$ cat config.mk
export PLATFORM = ihp-sg13g2
export DESIGN_NAME = sdp_ram_be_init_flat
export DESIGN_NICKNAME = d
export VERILOG_FILES = /design/src/rtl/sdp_ram_pkg.sv /design/src/rtl/sdp_ram_be_init_if.sv /design/src/rtl/sdp_ram_init_seq.sv /design/src/rtl/sdp_ram_be_init.sv /design/src/flat_wrapper.sv
export SDC_FILE = /design/constraint.sdc
export NUM_CORES = 1
export LEC_CHECK = 0
export BUFFER_PORTS_ARGS = -buffer_cell sg13g2_buf_2
export CAP_MARGIN = 20
export CORE_MARGIN = 35
export CORE_UTILIZATION = 30
export DETAILED_ROUTE_END_ITERATION = 16
export MAX_ROUTING_LAYER = Metal4
export PLACE_DENSITY = 0.46
export SETUP_SLACK_MARGIN = 0.05
export SLEW_MARGIN = 20
export SYNTH_ARGS = -nofsm -noshare
export SYNTH_HDL_FRONTEND = slang
export SYNTH_HIERARCHICAL = 1
export SYNTH_SLANG_ARGS = --single-unit
$ cat constraint.sdc
create_clock -name clk -period 2.16 [get_ports clk]
set_input_delay 0.432 -clock clk [delete_from_list [all_inputs] [get_ports clk]]
set_output_delay 0.432 -clock clk [all_outputs]
set_load 0.005 [all_outputs]
$ cat src/rtl/sdp_ram_pkg.sv
// -----------------------------------------------------------------------------
// sdp_ram_pkg
// Shared types and helpers for the sdp_ram_be_init memory.
//   ram_state_t : sweep sequencer states (ST_INIT while the array is being
//                 cleared, ST_READY for normal operation)
//   byte_merge  : lane-wise merge of a new word into an old word, used both
//                 for the array write and for the write-first collision bypass
// -----------------------------------------------------------------------------
package sdp_ram_pkg;

  typedef enum logic {
    ST_INIT  = 1'b0,
    ST_READY = 1'b1
  } ram_state_t;

  // Widest word the merge helper handles; callers zero-extend into it and
  // truncate the result back to their own width.
  localparam int MAX_DATA_W = 256;

  // Bit j belongs to lane j/byte_w; take the new bit where that lane is
  // enabled, the old bit otherwise. Lanes beyond the caller's NUM_BYTES have
  // zero enables, so the (unused) upper bits simply keep the old value.
  function automatic logic [MAX_DATA_W-1:0] byte_merge(
    input logic [MAX_DATA_W-1:0] old_word,
    input logic [MAX_DATA_W-1:0] new_word,
    input logic [MAX_DATA_W-1:0] be,
    input int                    byte_w
  );
    logic [MAX_DATA_W-1:0] res;
    logic [7:0]            lane;
    res = old_word;
    for (int j = 0; j < MAX_DATA_W; j++) begin
      lane = 8'(j / byte_w);
      if (be[lane]) res[j] = new_word[j];
    end
    return res;
  endfunction

endpackage

$ cat src/rtl/sdp_ram_be_init_if.sv
// -----------------------------------------------------------------------------
// sdp_ram_be_init_if
// Write port, read port and status of the single-clock simple-dual-port RAM.
//   master : drives wen/waddr/wbe/wdata and ren/raddr; observes
//            rdata/rvalid/init_done
//   slave  : the memory side
//
// Handshake: there is no back-pressure. A request (wen or ren) is accepted at
// a rising edge exactly when init_done is high at that edge; requests while
// init_done is low are dropped. Every accepted read produces exactly one
// cycle of rvalid, READ_LATENCY cycles after its edge, in request order;
// rdata holds its last value while rvalid is low.
// -----------------------------------------------------------------------------
interface sdp_ram_be_init_if #(
  parameter int DATA_WIDTH = 32,
  parameter int ADDR_WIDTH = 5,
  parameter int BYTE_WIDTH = 8
);
  localparam int NUM_BYTES = DATA_WIDTH / BYTE_WIDTH;

  logic                  wen;
  logic [ADDR_WIDTH-1:0] waddr;
  logic [NUM_BYTES-1:0]  wbe;
  logic [DATA_WIDTH-1:0] wdata;
  logic                  ren;
  logic [ADDR_WIDTH-1:0] raddr;
  logic [DATA_WIDTH-1:0] rdata;
  logic                  rvalid;
  logic                  init_done;

  modport master (
    output wen, waddr, wbe, wdata, ren, raddr,
    input  rdata, rvalid, init_done
  );

  modport slave (
    input  wen, waddr, wbe, wdata, ren, raddr,
    output rdata, rvalid, init_done
  );

endinterface

$ cat src/rtl/sdp_ram_init_seq.sv
// -----------------------------------------------------------------------------
// sdp_ram_init_seq
// INIT/READY sequencer. After reset it walks every address once, asserting
// init_we_o with init_addr_o = 0 .. DEPTH-1, then parks in READY.
// Ports:
//   clk, rst      : clock, synchronous active-high reset
//   init_we_o     : write INIT_VALUE to init_addr_o at this edge
//   init_addr_o   : sweep address
//   init_done_o   : high in READY (user accesses accepted)
//   state_o       : current state, for observation
// -----------------------------------------------------------------------------
module sdp_ram_init_seq
  import sdp_ram_pkg::*;
#(
  parameter int ADDR_WIDTH = 5
) (
  input  logic                  clk,
  input  logic                  rst,
  output logic                  init_we_o,
  output logic [ADDR_WIDTH-1:0] init_addr_o,
  output logic                  init_done_o,
  output ram_state_t            state_o
);

  ram_state_t            state_q, state_d;
  logic [ADDR_WIDTH-1:0] cnt_q, cnt_d;

  always_ff @(posedge clk) begin
    if (rst) begin
      state_q <= ST_INIT;
      cnt_q   <= '0;
    end else begin
      state_q <= state_d;
      cnt_q   <= cnt_d;
    end
  end

  always_comb begin
    state_d   = state_q;
    cnt_d     = cnt_q;
    init_we_o = 1'b0;
    case (state_q)
      ST_INIT: begin
        init_we_o = 1'b1;
        cnt_d     = cnt_q + 1'b1;
        // The write of the last address completes the sweep.
        if (cnt_q == {ADDR_WIDTH{1'b1}}) state_d = ST_READY;
      end
      ST_READY: state_d = ST_READY;
      default:  state_d = ST_INIT;
    endcase
  end

  assign init_addr_o = cnt_q;
  assign init_done_o = (state_q == ST_READY);
  assign state_o     = state_q;

endmodule

$ cat src/rtl/sdp_ram_be_init.sv
// -----------------------------------------------------------------------------
// sdp_ram_be_init
// Single-clock simple-dual-port RAM with per-byte write enables, read latency
// of 1 or 2 with a read-valid strobe, defined same-address collision result
// and a hardware clearing sweep after every reset.
// Ports:
//   clk, rst : clock, synchronous active-high reset
//   bus      : write/read port and status (sdp_ram_be_init_if.slave)
//   state_o  : sequencer state, for observation
// -----------------------------------------------------------------------------
module sdp_ram_be_init
  import sdp_ram_pkg::*;
#(
  parameter int                    DATA_WIDTH   = 32,
  parameter int                    ADDR_WIDTH   = 5,
  parameter int                    BYTE_WIDTH   = 8,
  parameter int                    READ_LATENCY = 1,
  parameter int                    WRITE_FIRST  = 1,
  parameter logic [DATA_WIDTH-1:0] INIT_VALUE   = '0
) (
  input  logic                clk,
  input  logic                rst,
  sdp_ram_be_init_if.slave    bus,
  output ram_state_t          state_o
);

  localparam int NUM_BYTES = DATA_WIDTH / BYTE_WIDTH;
  localparam int DEPTH     = 2 ** ADDR_WIDTH;

  if (NUM_BYTES * BYTE_WIDTH != DATA_WIDTH) begin : g_bad_width
    $error("sdp_ram_be_init: DATA_WIDTH must be a multiple of BYTE_WIDTH");
  end
  if (READ_LATENCY != 1 && READ_LATENCY != 2) begin : g_bad_latency
    $error("sdp_ram_be_init: READ_LATENCY must be 1 or 2");
  end

  // ---------------------------------------------------------------------------
  // Sweep sequencer
  // ---------------------------------------------------------------------------
  logic                  init_we;
  logic [ADDR_WIDTH-1:0] init_addr;
  logic                  ready;

  sdp_ram_init_seq #(
    .ADDR_WIDTH (ADDR_WIDTH)
  ) u_init_seq (
    .clk         (clk),
    .rst         (rst),
    .init_we_o   (init_we),
    .init_addr_o (init_addr),
    .init_done_o (ready),
    .state_o     (state_o)
  );

  assign bus.init_done = ready;

  // ---------------------------------------------------------------------------
  // Array and write port
  // ---------------------------------------------------------------------------
  logic [DATA_WIDTH-1:0] ram_q [DEPTH];
  logic                  wr_fire;
  logic                  rd_fire;
  logic [DATA_WIDTH-1:0] wr_merged;
  logic [DATA_WIDTH-1:0] rd_word;

  // A reset edge accepts nothing, even if the sequencer is still in READY.
  assign wr_fire = ready && !rst && bus.wen;
  assign rd_fire = ready && !rst && bus.ren;

  assign wr_merged = DATA_WIDTH'(byte_merge(MAX_DATA_W'(ram_q[bus.waddr]),
                                            MAX_DATA_W'(bus.wdata),
                                            MAX_DATA_W'(bus.wbe),
                                            BYTE_WIDTH));

  // The sequencer only asserts init_we in INIT, where user writes are not
  // accepted, so the two write sources never compete.
  always_ff @(posedge clk) begin
    if (init_we) begin
      ram_q[init_addr] <= INIT_VALUE;
    end else if (wr_fire) begin
      ram_q[bus.waddr] <= wr_merged;
    end
  end

  // Same-edge same-address read sees the merged word in write-first mode and
  // the pre-write contents otherwise.
  always_comb begin
    rd_word = ram_q[bus.raddr];
    if (WRITE_FIRST != 0 && wr_fire && bus.waddr == bus.raddr) rd_word = wr_merged;
  end

  // ---------------------------------------------------------------------------
  // Read pipeline. Stage 1 samples the array at the ren edge; stage 2 (latency
  // 2 only) just re-registers it, so later writes cannot affect it.
  // ---------------------------------------------------------------------------
  logic                  s1_v_q;
  logic [DATA_WIDTH-1:0] s1_data_q;

  always_ff @(posedge clk) begin
    if (rst) begin
      s1_v_q    <= 1'b0;
      s1_data_q <= '0;
    end else begin
      s1_v_q <= rd_fire;
      if (rd_fire) s1_data_q <= rd_word;
    end
  end

  if (READ_LATENCY == 2) begin : g_lat2
    logic                  s2_v_q;
    logic [DATA_WIDTH-1:0] s2_data_q;

    always_ff @(posedge clk) begin
      if (rst) begin
        s2_v_q    <= 1'b0;
        s2_data_q <= '0;
      end else begin
        s2_v_q <= s1_v_q;
        if (s1_v_q) s2_data_q <= s1_data_q;
      end
    end

    assign bus.rdata  = s2_data_q;
    assign bus.rvalid = s2_v_q;
  end else begin : g_lat1
    assign bus.rdata  = s1_data_q;
    assign bus.rvalid = s1_v_q;
  end

endmodule
$ cat src/flat_wrapper.sv
// flat-port wrapper written by rule: the top's interface ports become plain ports
module sdp_ram_be_init_flat import sdp_ram_pkg::*;
#(
  parameter int                    DATA_WIDTH   = 32,
  parameter int                    ADDR_WIDTH   = 5,
  parameter int                    BYTE_WIDTH   = 8,
  parameter int                    READ_LATENCY = 1,
  parameter int                    WRITE_FIRST  = 1,
  parameter logic [DATA_WIDTH-1:0] INIT_VALUE   = '0
)
  (clk, rst, state_o, bus_wen, bus_waddr, bus_wbe, bus_wdata, bus_ren, bus_raddr, bus_rdata, bus_rvalid, bus_init_done);
  sdp_ram_be_init_if #(.DATA_WIDTH(DATA_WIDTH), .ADDR_WIDTH(ADDR_WIDTH), .BYTE_WIDTH(BYTE_WIDTH)) bus_i ();
  input  logic clk;
  input  logic rst;
  output ram_state_t state_o;
  input wire logic [$bits(bus_i.wen)-1:0] bus_wen;
  input wire logic [$bits(bus_i.waddr)-1:0] bus_waddr;
  input wire logic [$bits(bus_i.wbe)-1:0] bus_wbe;
  input wire logic [$bits(bus_i.wdata)-1:0] bus_wdata;
  input wire logic [$bits(bus_i.ren)-1:0] bus_ren;
  input wire logic [$bits(bus_i.raddr)-1:0] bus_raddr;
  output wire logic [$bits(bus_i.rdata)-1:0] bus_rdata;
  output wire logic [$bits(bus_i.rvalid)-1:0] bus_rvalid;
  output wire logic [$bits(bus_i.init_done)-1:0] bus_init_done;
  assign bus_i.wen = bus_wen;
  assign bus_i.waddr = bus_waddr;
  assign bus_i.wbe = bus_wbe;
  assign bus_i.wdata = bus_wdata;
  assign bus_i.ren = bus_ren;
  assign bus_i.raddr = bus_raddr;
  assign bus_rdata = bus_i.rdata;
  assign bus_rvalid = bus_i.rvalid;
  assign bus_init_done = bus_i.init_done;
  sdp_ram_be_init #(.DATA_WIDTH(DATA_WIDTH), .ADDR_WIDTH(ADDR_WIDTH), .BYTE_WIDTH(BYTE_WIDTH), .READ_LATENCY(READ_LATENCY), .WRITE_FIRST(WRITE_FIRST), .INIT_VALUE(INIT_VALUE)) u_core (.clk(clk), .rst(rst), .bus(bus_i), .state_o(state_o));
endmodule
; Yosys cells after proc, flatten, opt, wreduce, memory -nomap -nowiden
; Memory sizes are Yosys's and may differ from the RTL's. A register that Yosys moved wholly into a read port is not among the register bits.
; Cells that the tools add are included.
[classes]
add_sub_neg = 1
magnitude_cmp = 0
n_shift = 0
eq_ne = 1
bitwise_logic = 1
reduce_logical = 5
mul = 0
div_mod_pow = 0
mux = 41
[op_table]
columns = op, n
row1 = 2-to-1 mux 1 bit, 38
row2 = 2-to-1 mux 32 bit, 1
row3 = OR reduction 32 bit, 1
row4 = "adder 5 x 1 -> 5 bit, second input constant", 1
row5 = "equality test 5 bit, second input constant", 1
row6 = 2-to-1 mux 5 bit, 1
row7 = logical AND 1 bit, 3
row8 = case mux 1 bit (2 select lines), 1
row9 = zero test 1 bit, 1
row10 = inverter 1 bit, 1
[word_totals]
elab_cells = 53
latch_bits = 0
memories = 1
input_bits = 50
romBits = 0
regBits = 7
out_inout_bits = 35
ramBits = 1024
[mem_list]
columns = name, words, width, rd, rd_clocked_by_memory_dff, write_ports, line
row1 = u_core.ram_q, 32, 32, 2, 1, 1, sdp_ram_be_init.sv:60  ; logic [DATA_WIDTH-1:0] ram_q [DEPTH];

; Depth between registers and ports, before layout
; Gate-level depths: netlist of run 1.
[logic_depth]
word_depth = 8
depth_mapped = 13

; By module
; Netlist of run 1, hierarchy kept.
[by_module_without_submodules]
columns = module, cells_per_inst, instances, area_each_um2
row1 = sdp_ram_be_init, 4963, 1, 109500.6
row2 = sdp_ram_init_seq, 28, 1, 515.3

; Worst setup path before layout of run 1
; No wires, ideal clock.
[synth_timing]
kind = input to register
from = input port bus_waddr[2]
to = memory u_core.ram_q[11][31]
setup_ns = 0.124
t_arrival_ns = 1.643
path_stages = 12
required_ns = 2.036
slack_ns = 0.394
path_buffers = 6
path_cell_list = buf_8 > buf_16 > buf_16 > buf_8 > mux2_1 > mux4_1 > mux4_1 > mux2_1 > nand2_1 > buf_4 > buf_8 > o21ai_1
[synth_between]
elab_chain_len = 3
[synth_rtl]
columns = item, line
row1 = start: declaration, flat_wrapper.sv:17  ; input wire logic [$bits(bus_i.waddr)-1:0] bus_waddr;
row2 = memory (32 x 32 bit), -
row3 = 2-to-1 mux 1 bit, sdp_ram_pkg.sv:34  ; if (be[lane]) res[j] = new_word[j];
row4 = 2-to-1 mux 32 bit (no line), -
row5 = end: declaration, sdp_ram_be_init.sv:60
; Several ways; a longest one is shown, not always the timed one.

; Worst setup path after layout of run 1
[layout_timing]
from = input port bus_waddr[2]
to = memory u_core.ram_q[25][28]
; Same word-level chain as after synthesis.

==> results.md, run 1 <==
* CTS sink count at 1063
* Unique cell type count in the Yosys netlist at 40
* IO buf count at 84
* Routed wire length at just over 300 mm
* Initial antenna violation count at 3
* CP max stage delay at between 0.2 and 0.25 ns
* Initial Utilization at a little under a third
* Area of the multi-input gates at between 40000 and 50000 um2
* Final min period at approximately 2.0 ns
* Clock Latency Late Sink at 0.44 ns
* Longest Clk Path Bufs at 4
* Final slew viol count at 0
* Clock skew at between 0.015 and 0.02 ns
* Register Area at 52100 um2
* # Taps at 0
* Clk root buf: buf_16
* Antenna Nets Post-Route at 0
* I/O pin count at 85
* Max-fanout violation count at 1
* WL/cell at roughly 45 um
* Via Count at 43162
* Pre-CTS WS at -0.318 ns
* Crit path max fanout at 8
* Instance count on the critical path at 13
* # fillers at between 20000 and 25000
* Synth Warn # at 5
* Crit. End Element: flop
* Post-Syn Instances at roughly 5000
* R2R Setup Slk at around 0.25 ns
* Hold_buf cts at 0
* Failing checks: fanout limit
* H-tree levels at 5
* Post-synth top flop: dfrbpq_1
* CTS tree: done
* Iteration-0 DRC Markers at 2200
* CP startpoint kind: input pin
* Uppermost layer routed: Metal4
* Worst reg2reg startpoint: u_core/u_init_seq/init_done_o
* Post-route setup slack at about 0.18 ns
* Worst setup path class: input pin to flop
* DRT Pass-1 Iters at 4
* GP Congestion at slightly below 0.6
* Worst path bufs/invs at 7
* Largest net degree at the start of global routing at 17
* Layout area overhead at 22.5%
* Metal3 WL at 153 mm
* GRT Overall Usage at around an eighth
* Worst hold path type: flop to flop
* Run status: complete, but fails checks
* Congestion Overflow GR at 0
* Avg Synthesized Cell Area at around 22 um2
* Maxcap violations at 0
* DRT Metal2 WL at 153 mm
* CP Cell Sequence: buf_2, buf_8, buf_4, buf_4, buf_1, mux2_1, mux4_1, mux4_1, a21oi_2, nand2b_1, buf_8, buf_2, o21ai_1
* Die width at 676 um
* Worst setup path start: bus_waddr[2]
* CTS buffer count at about 180
* DRC Markers at 0
* Vias/cell at 6.29
* DP Wirelength at 244 mm
* Worst path top cell family by delay: buffers and inverters
* First-pass GRT wire length at 427 mm
* Critical Path RT at between 2 and 2.5 ns
* Post-Synthesis Cell Area at around 110000 um2
* Site row count at about 160
* Max Freq at just over 0.5 GHz
* Yosys reg bits at approximately 1100
* Maximum vdd ir drop at about 0.0097 V
* R2R depth at 10
* Number of global-route vias before repair at between 40000 and 50000
* Power consumption at ~49000 uW
* Core area at 364000 um2
* CP arrival at between 2 and 2.5 ns
* Worst-Margin Slew at between 0.6 and 0.7 ns
* Worst-path clk slew at about 0.020 ns
* DR WL Metal4 at a little under 6 mm
* Final Setup Violations at 0
* Worst Setup EP: u_core/ram_q[25][28]
* Rel. slew slack at approximately three quarters
* Final hold vios at 0
* Leakage Power at ~15 uW
* Final period utilization at just over 90%
* Sequential share of the synthesized area at a little under half
* # nets final at approximately 6900
* Die Area at 456000 um2
* PwrDens at between 300 and 400 nW/um2
* RSZ-0062 raised after global routing: no
* Layout cell share with drive strength beyond 1 at between 10% and 20%
* CP max stage cell: buf_1
* Die Height at roughly 680 um
* Reg-to-reg endpoint: u_core/ram_q[9][17]
-- worst register-to-register path: cells and delay by family, from the launching register on --
family / cells / stage delay [ns]
DFF: 1 / 0.24
and+or+nand+nor: 4 / 0.53
buffers and inverters: 4 / 0.71
muxes: 1 / 0.25
AOI/OAI and AO/OA: 1 / 0.05
-- registers in the layout, indices dropped and copies added (netlist names) --
register / count
u_core/u_init_seq/init_done_o: 1
u_core/bus.rvalid: 1
u_core/bus.rdata: 32
u_core/ram_q: 1024
u_core/u_init_seq/init_addr_o: 5
-- cells by family (layout without fill, tap and decap cells) --
family                 Yosys count  in the layout  share of synthesized area, %
AO/OA/AOI/OAI                  922            922                          7.83
AND/OR/NAND/NOR               1169           1169                          8.37
buffers and inverters          609           1423                          8.34
multiplexers                  1218           1218                          28.0
XOR/XNOR                         8              8                         0.106
other                            2           1064                        0.0132
flip-flops                    1063           1063                          47.3
-- Yosys cell counts, types with 5 or more instances --
master | instances | area [um2]
xnor2_1 | 5 | 72.6
mux2_1 | 782 | 14200
nor2b_1 | 33 | 299
buf_8 | 151 | 3560
mux4_1 | 436 | 16600
and3_1 | 7 | 88.9
buf_16 | 17 | 771
a21oi_1 | 54 | 490
nor3_1 | 7 | 63.5
buf_2 | 174 | 1580
nor2_1 | 105 | 762
nand2_1 | 788 | 5720
o21ai_1 | 781 | 7090
nor4_1 | 18 | 196
buf_4 | 187 | 2710
buf_1 | 61 | 443
nand4_1 | 12 | 131
a21o_1 | 12 | 152
a22oi_1 | 54 | 586
a221oi_1 | 20 | 290
or2_1 | 39 | 354
nand2b_1 | 39 | 354
inv_1 | 17 | 92.5
dfrbpq_1 | 1063 | 52100
nor4_2 | 5 | 109
nand3_1 | 60 | 544
and2_1 | 37 | 336
-- cell type report --
| cell class | count | share of cell area, % |
|---|---|---|
| Antenna cell | 1 | 0.00404 |
| Clock buffer | 187 | 6.29 |
| Clock inverter | 1 | 0.00404 |
| Inverter | 19 | 0.0821 |
| Multi-Input combinational cell | 3317 | 36.2 |
| Sequential cell | 1063 | 38.6 |
| Tie cell | 1063 | 5.73 |
| Timing Repair Buffer | 1216 | 13.1 |
-- layout by cell type, fill, tap and decap left out, drive strengths merged, types with 40 or more instances in the layout --
cell type  instances
nor2             107
buf             1403
nand2b            40
tiehi           1063
mux4             436
nand3             60
a22oi             54
dfrbpq          1063
o21ai            781
a21oi             55
mux2             782
nand2            790
-- timing repair --
item,in CTS,in global routing
gates resized for setup,0,5
setup buffers,2,2
cloned,0,0
setup endpoints to repair,11,261
pin swaps,1,1
-- worst min-delay path by stage --
stage,cells after the start,startpoint,slack [ns],end
detailed placement,2,u_core/ram_q[8][16],0.29,u_core/ram_q[8][16]
global route,4,bus_wdata[2],0.19,u_core/bus.rdata[2]
finish,2,u_core/bus.rdata[1],0.29,u_core/bus.rdata[1]
global placement,2,u_core/ram_q[6][13],0.28,u_core/ram_q[6][13]
floorplan,2,u_core/bus.rdata[22],0.27,u_core/bus.rdata[22]
CTS,4,bus_wdata[2],0.17,u_core/bus.rdata[2]
-- metal layers --
layer,global-route usage [%],vias to the layer above
Metal2,18.9,20572
Metal1,-,22064
Metal3,15.5,526
Metal4,0.300,0
Metal5,-,-
-- power by group --
group          internal, uW  total (uW)  switching (uW)
Combinational          1640        3110            1470
Clock                 12600       19300            6650
Sequential            26700       26700            11.1
Total                 40900       49100            8130
-- through the flow --
stage          util, %  TNS [ns]  hold WS (ns)  area [um2]  cells
2_1_floorplan        -         0         0.270      118000   6052
3_3_place_gp      34.7    -61.60         0.282      126000   6673
3_5_place_dp      34.7    -70.80         0.287      126000   6674
4_1_cts           37.0         0         0.174      135000   6864
5_1_grt           37.0         0         0.188      135000   6867
6_report          37.0         0         0.290      135000   6867
(Power assumes the default switching activity.)
==> run 2, diff against run 1 <==
Settings changed: BUFFER_PORTS_ARGS -buffer_cell sg13g2_buf_2 to -buffer_cell sg13g2_buf_4.
==> results.md, run 2 (synthesis gave the netlist of run 1 again) <==
* Final slew viol count at 0
* Leakage Power at 15.3 uW
* Worst-path clk slew at roughly 0.03 ns
* CP arrival at approximately 2.3 ns
* Most frequent cells in the layout: dfrbpq_1 (1063), tiehi (1063), nand2_1 (788), mux2_1 (782), o21ai_1 (781)
* Via Count at around 44000
* Congestion Overflow GR at 0
* Max-fanout violation count at 1
* Initial antenna violation count at 2
* Clock power frac at between 30% and 40%
* Final Setup Violations at 0
* Power consumption at around 49000 uW
* Diodes inserted at 0
* Hold_buf cts at 0
* Max reg flops at about 1000
* Critical Path RT at roughly 2.5 ns
* DRC Markers at 0
* CP startpoint kind: input pin
* Logic pwr share at ~6.5%
* # fillers at 22247
* Core area at around 360000 um2
* Uppermost layer routed: Metal4
* Layout area overhead at 22.2%
* Final min period at between 2 and 2.5 ns
* Routed wire length at 311 mm
* CTS sink count at roughly 1100
* Core Util, Final at 36.9%
* Die Area at between 400000 and 500000 um2
* Worst setup path class: input pin to flop
* WL/cell at about 45 um
* GRT Overall Usage at a little under an eighth
* Die Height at approximately 680 um
* Largest Register: u_core/ram_q
* Maximum vdd ir drop at around 0.011 V
* Max Freq at 0.494 GHz
* First-pass GRT wire length at 427 mm
* Crit. End Element: flop
* CTS tree: done
* Longest Clk Path Bufs at 4
* DRT Pass-1 Iters at 5
* Switching share of power at 16.7%
* Power share of the sequential group at 54.3%
* Final period utilization at roughly 94%
* Site row count at 159
* Rel. slew slack at approximately three quarters
* Clock skew at about 0.017 ns
* Hold slack at between 0.2 and 0.3 ns
* Vias/cell at between 6 and 7
* Largest net degree at the start of global routing at 17
* Number of global-route vias before repair at between 40000 and 50000
* Antenna Nets Post-Route at 0
* # Taps at 0
* GP Congestion at 0.590
* DR WL Metal4 at 6.51 mm
* DRT Metal2 WL at 151 mm
* CTS buffer count at around 180
* Hold Crit Depth at 2
* IO buf count at 84
* H-tree levels at 5
* Crit path max fanout at 8
* Internal power at ~41000 uW
* Worst hold path type: flop to flop
* Worst-Margin Slew at about 0.59 ns
* Failing checks: fanout limit
* PwrDens at ~370 nW/um2
* Layout cell share with drive strength beyond 1 at 14.8%
* Clk root buf: buf_16
* # nets final at approximately 7000
* R2R depth at 11
* Final hold vios at 0
* Clock Latency Late Sink at 0.44 ns
* Iteration-0 DRC Markers at approximately 2300
* Initial Utilization at roughly 30%
* DP Wirelength at about 240 mm
* Run status: complete, but fails checks
* Metal3 WL at approximately 150 mm
* RSZ-0062 raised after global routing: no
* Die width at 676 um
* Psw at a little over 8000 uW
* I/O pin count at 85
* Maxcap violations at 0
run 2: timing repair:
action,in CTS,in global routing
pin swaps,2,8
resized for setup,1,5
setup endpoints to repair,130,146
setup buffers,4,10
hold endpoints to repair,0,0
run 2: critical path: stages:
cell and delay, ns:
buf_4 0.11, buf_16 0.10, buf_4 0.18, buf_8 0.14
buf_4 0.10, buf_1 0.22, buf_1 0.12, nand2b_1 0.07
nand4_1 0.12, and4_1 0.13, a221oi_1 0.16, nor2_1 0.09
buf_4 0.13, buf_1 0.10, mux2_1 0.13
run 2: through the flow:
step / cell area [um2] / TNS [ns] / instances / setup WS (ns)
after floorplan: 118000 / 0 / 6052 / 0.394
after detailed placement: 126000 / -420.99 / 6666 / -0.762
after CTS: 134000 / 0 / 6858 / 0.0612
after global routing: 134000 / 0 / 6868 / 0.0538
after global placement: 126000 / -108.56 / 6664 / -0.509
final: 134000 / 0 / 6868 / 0.135
run 2: worst paths after layout:
kind | start | end | slack, ns
max reg2reg | u_core/u_init_seq/init_done_o | u_core/ram_q[3][31] | 0.23
max | bus_waddr[0] | u_core/ram_q[6][1] | 0.13
min | u_core/ram_q[17][14] | u_core/ram_q[17][14] | 0.29
min reg2reg | u_core/ram_q[17][14] | u_core/ram_q[17][14] | 0.29
run 2: per-layer routing:
layer	global-route usage [%]	vias up
Metal5	-	-
Metal1	-	22105
Metal4	0.121	0
Metal3	15.6	623
Metal2	18.8	20961
run 2: power groups by stage:
stage,combinational [uW],sequential (uW),clock [uW]
after floorplan,2090,26900,0
after global placement,3160,26900,0
after detailed placement,3170,26900,0
after CTS,3170,26700,19400
after global routing,3360,26700,20200
final,3180,26700,19300
run 2: final cells by class:
class	instances	area, um2	share of cell area (%)
repair buffers	1218	17200	12.8
flip-flops and latches	1063	52100	38.7
multi-input cells	3317	48800	36.3
tie cells	1063	7710	5.74
clock buffers	187	8480	6.31
clock inverters	1	5.44	0.00405
inverters	19	112	0.0837
==> run 3, diff against run 2 <==
Settings changed: ABC_AREA from default to 1, CTS_CLUSTER_SIZE from default to 8, PLACE_DENSITY 0.46 to 0.45.
==> results.md, run 3 <==
* Rel. slew slack at between 70% and 80%
* First-pass GRT wire length at 560 mm
* Layout cell share with drive strength beyond 1 at around 12%
* Psw at roughly 12000 uW
* Final min period at between 2 and 2.5 ns
* Pre-CTS WS at -0.383 ns
* Avg Synthesized Cell Area at 13.7 um2
* Synth area leaders: dfrbpq_1 (43%), nand3_1 (11%), a21oi_1 (10%), nand2_1 (9.3%), buf_8 (6.1%)
* Worst setup path start: rst
* Setup_tns at -0.00471 ns
* Routed wire length at 398 mm
* Site row count at ~170
* # Taps at 0
* Clock power frac at between 30% and 40%
* Die Height at 709 um
* Worst setup path class: input pin to flop
* Worst reg2reg startpoint: u_core/u_init_seq/init_done_o
* Most frequent cells in the layout: nand2_1 (1572), nand3_1 (1485), a21oi_1 (1353), dfrbpq_1 (1063), tiehi (1063)
* Largest Register: u_core/ram_q
* DP Wirelength at roughly 310 mm
* Post-synth top flop: dfrbpq_1
* Layout area overhead at 22.4%
* GP Congestion at ~0.60
* Logic pwr share at roughly an eighth
* CP max stage cell: dlygate4sd3_1
* CP max stage delay at about 0.36 ns
* CP startpoint kind: input pin
* IO buf count at 84
* R2R Setup Slk at roughly 0.20 ns
* Finished Cell Area at between 100000 and 150000 um2
* Yosys top cell area share at a little over two fifths
* Final period utilization at 100%
* Clock Latency Late Sink at about 0.47 ns
* Final hold vios at 0
* Via Count at 66629
* Sequential share of the synthesized area at 42.5%
* Clk root buf: buf_16
* PwrDens at about 380 nW/um2
* Unique cell type count in the Yosys netlist at 33
* Crit. End Element: flop
* Longest Clk Path Bufs at 4
* Post-Syn Instances at between 8000 and 9000
* Placed cell area at between 100000 and 150000 um2
* Max Freq at between 0.4 and 0.5 GHz
* Post-Synthesis Cell Area at roughly 120000 um2
* Most common cell in the netlist: nand2_1
* Clock skew at about 0.031 ns
* GRT Overall Usage at 13.7%
* Antenna Nets Post-Route at 0
* Critical Path RT at 2.48 ns
* DRC Markers at 0
* Cell repeated most along the worst path: buf_8
* Synth Warn # at 5
* Post-synth top area cell: dfrbpq_1
* Congestion Overflow GR at 0
* Run status: complete, but fails checks
* Number of global-route vias before repair at 65942
* CTS tree: done
* Hold Crit Depth at 2
* Post-route setup slack at -0.00471 ns
* Die Area at about 500000 um2
* Reg-to-reg endpoint: u_core/bus.rdata[17]
* Internal power at approximately 45000 uW
* Maxcap violations at 0
* Maximum vdd ir drop at about 0.016 V
* RSZ-0062 raised after global routing: no
* Diodes inserted at 0
* Worst-path clk slew at about 0.03 ns
* Core area at ~400000 um2
* Min-delay src: u_core/ram_q[3][20]
* CTS buffer count at 182
* Yosys reg bits at between 1000 and 1500
* DRT Pass-1 Iters at 5
* Switching share of power at 21.0%
* # nets final at 11077
* Initial antenna violation count at 8
* CTS sink count at roughly 1100
* WL/cell at roughly 36 um
* Post-synth top cells: nand2_1 (1573), nand3_1 (1485), a21oi_1 (1353)
* Iteration-0 DRC Markers at 3918
* Final Setup Violations at 1
* Final slew viol count at 0
* CP Cell Sequence: dlygate4sd3_1, buf_4, nor2b_2, buf_2, nand3_1, nor4_2, buf_8, inv_2, buf_8, nand2_1, nor2_1, nor2_1, nand2_1, buf_8, a21oi_1
* Initial Utilization at between 30% and 40%
* Core Util, Final at about 37%
* Max reg flops at 1024
* Hold path endpoint: u_core/ram_q[3][20]
* Crit path max fanout at 8
* Vias/cell at roughly 6
* Worst-Margin Slew at between 0.5 and 0.6 ns
* Power share of the sequential group at between 50% and 60%
* Commonest non-fill, non-tap cell in the layout: nand2_1
* Worst hold path type: flop to flop
* Failing checks: fanout limit, setup timing
* H-tree levels at 5
* CP arrival at approximately 2.5 ns
* Leakage Power at 16.9 uW
* Max-fanout violation count at 1
* I/O pin count at 85
* Die width at ~710 um
* R2R depth at 13
* Largest net degree at the start of global routing at 17
## run 3: cell count changes after synthesis, sizes merged, moves of 740 or more
cell / delta
nor2: +916
mux2: -782
nand3: +1425
inv: +740
a21oi: +1301
nand2: +789
## run 3: how the worst max path moves through the flow
stage                                end  slack (ns)  cells after the start
floorplan            u_core/ram_q[3][26]        0.52                     16
global placement    u_core/bus.rdata[17]       -0.44                     14
detailed placement  u_core/bus.rdata[22]       -0.38                     12
CTS                 u_core/ram_q[20][25]        0.12                     15
global route        u_core/bus.rdata[17]        0.05                     15
finish              u_core/bus.rdata[17]      -0.005                     15
## run 3: worst max-delay path, delay by kind of cell
kind | cells | cell delay [ns]
AO/OA/AOI/OAI | 1 | 0.06
buffers and inverters | 7 | 1.11
AND/OR/NAND/NOR | 7 | 0.86
## run 3: power by group through the flow
stage / Clock (uW) / Sequential (uW) / Combinational [uW]
after floorplan: 0 / 30200 / 4470
after global placement: 0 / 30600 / 6590
after detailed placement: 0 / 30600 / 6660
after CTS: 19600 / 30400 / 6690
after global routing: 20400 / 30600 / 7580
final: 19500 / 30400 / 6770
## run 3: kinds of logic (layout without fill, tap and decap cells)
kind of cell / after synthesis / count (layout) / synth area share [%]
AND/OR/NAND/NOR: 4317 / 4317 / 28.4
buffers and inverters: 1608 / 2672 / 14.8
flip-flops: 1063 / 1063 / 42.5
XOR/XNOR: 5 / 5 / 0.0593
AO/OA/AOI/OAI: 1911 / 1911 / 14.2
other: 2 / 1063 / 0.0119
## run 3: per-layer routing
| metal | GRT usage [%] | vias up | wire length (um) |
|---|---|---|---|
| Metal5 | - | - | 0 |
| Metal4 | 0.702 | 0 | 21400 |
| Metal3 | 16.9 | 2262 | 185000 |
| Metal2 | 22.7 | 31242 | 192000 |
| Metal1 | - | 33125 | - |
## run 3: timing repair
item,4_1_cts,5_1_grt
resized for setup,0,1
setup buffers,0,2
endpoints found under the hold margin,1,0
endpoints found under the setup margin,0,14
hold buffers,1,0
## run 3: metrics by stage
stage	instances	hold WS (ns)	power, uW
global route	11031	0.131	58500
global placement	10837	0.293	37200
finish	11031	0.299	56700
detailed placement	10840	0.293	37300
floorplan	9967	0.281	34700
CTS	11029	0.0990	56700
## run 3: area by class of cell
cell class / instances / area (um2)
Clock inverter: 1 / 5.44
Fill cell: 26289 / 256000
Tie cell: 1063 / 7710
Multi-Input combinational cell: 6233 / 52200
Inverter: 759 / 4200
Sequential cell: 1063 / 52100
Clock buffer: 187 / 8480
Timing Repair Buffer: 1725 / 25200
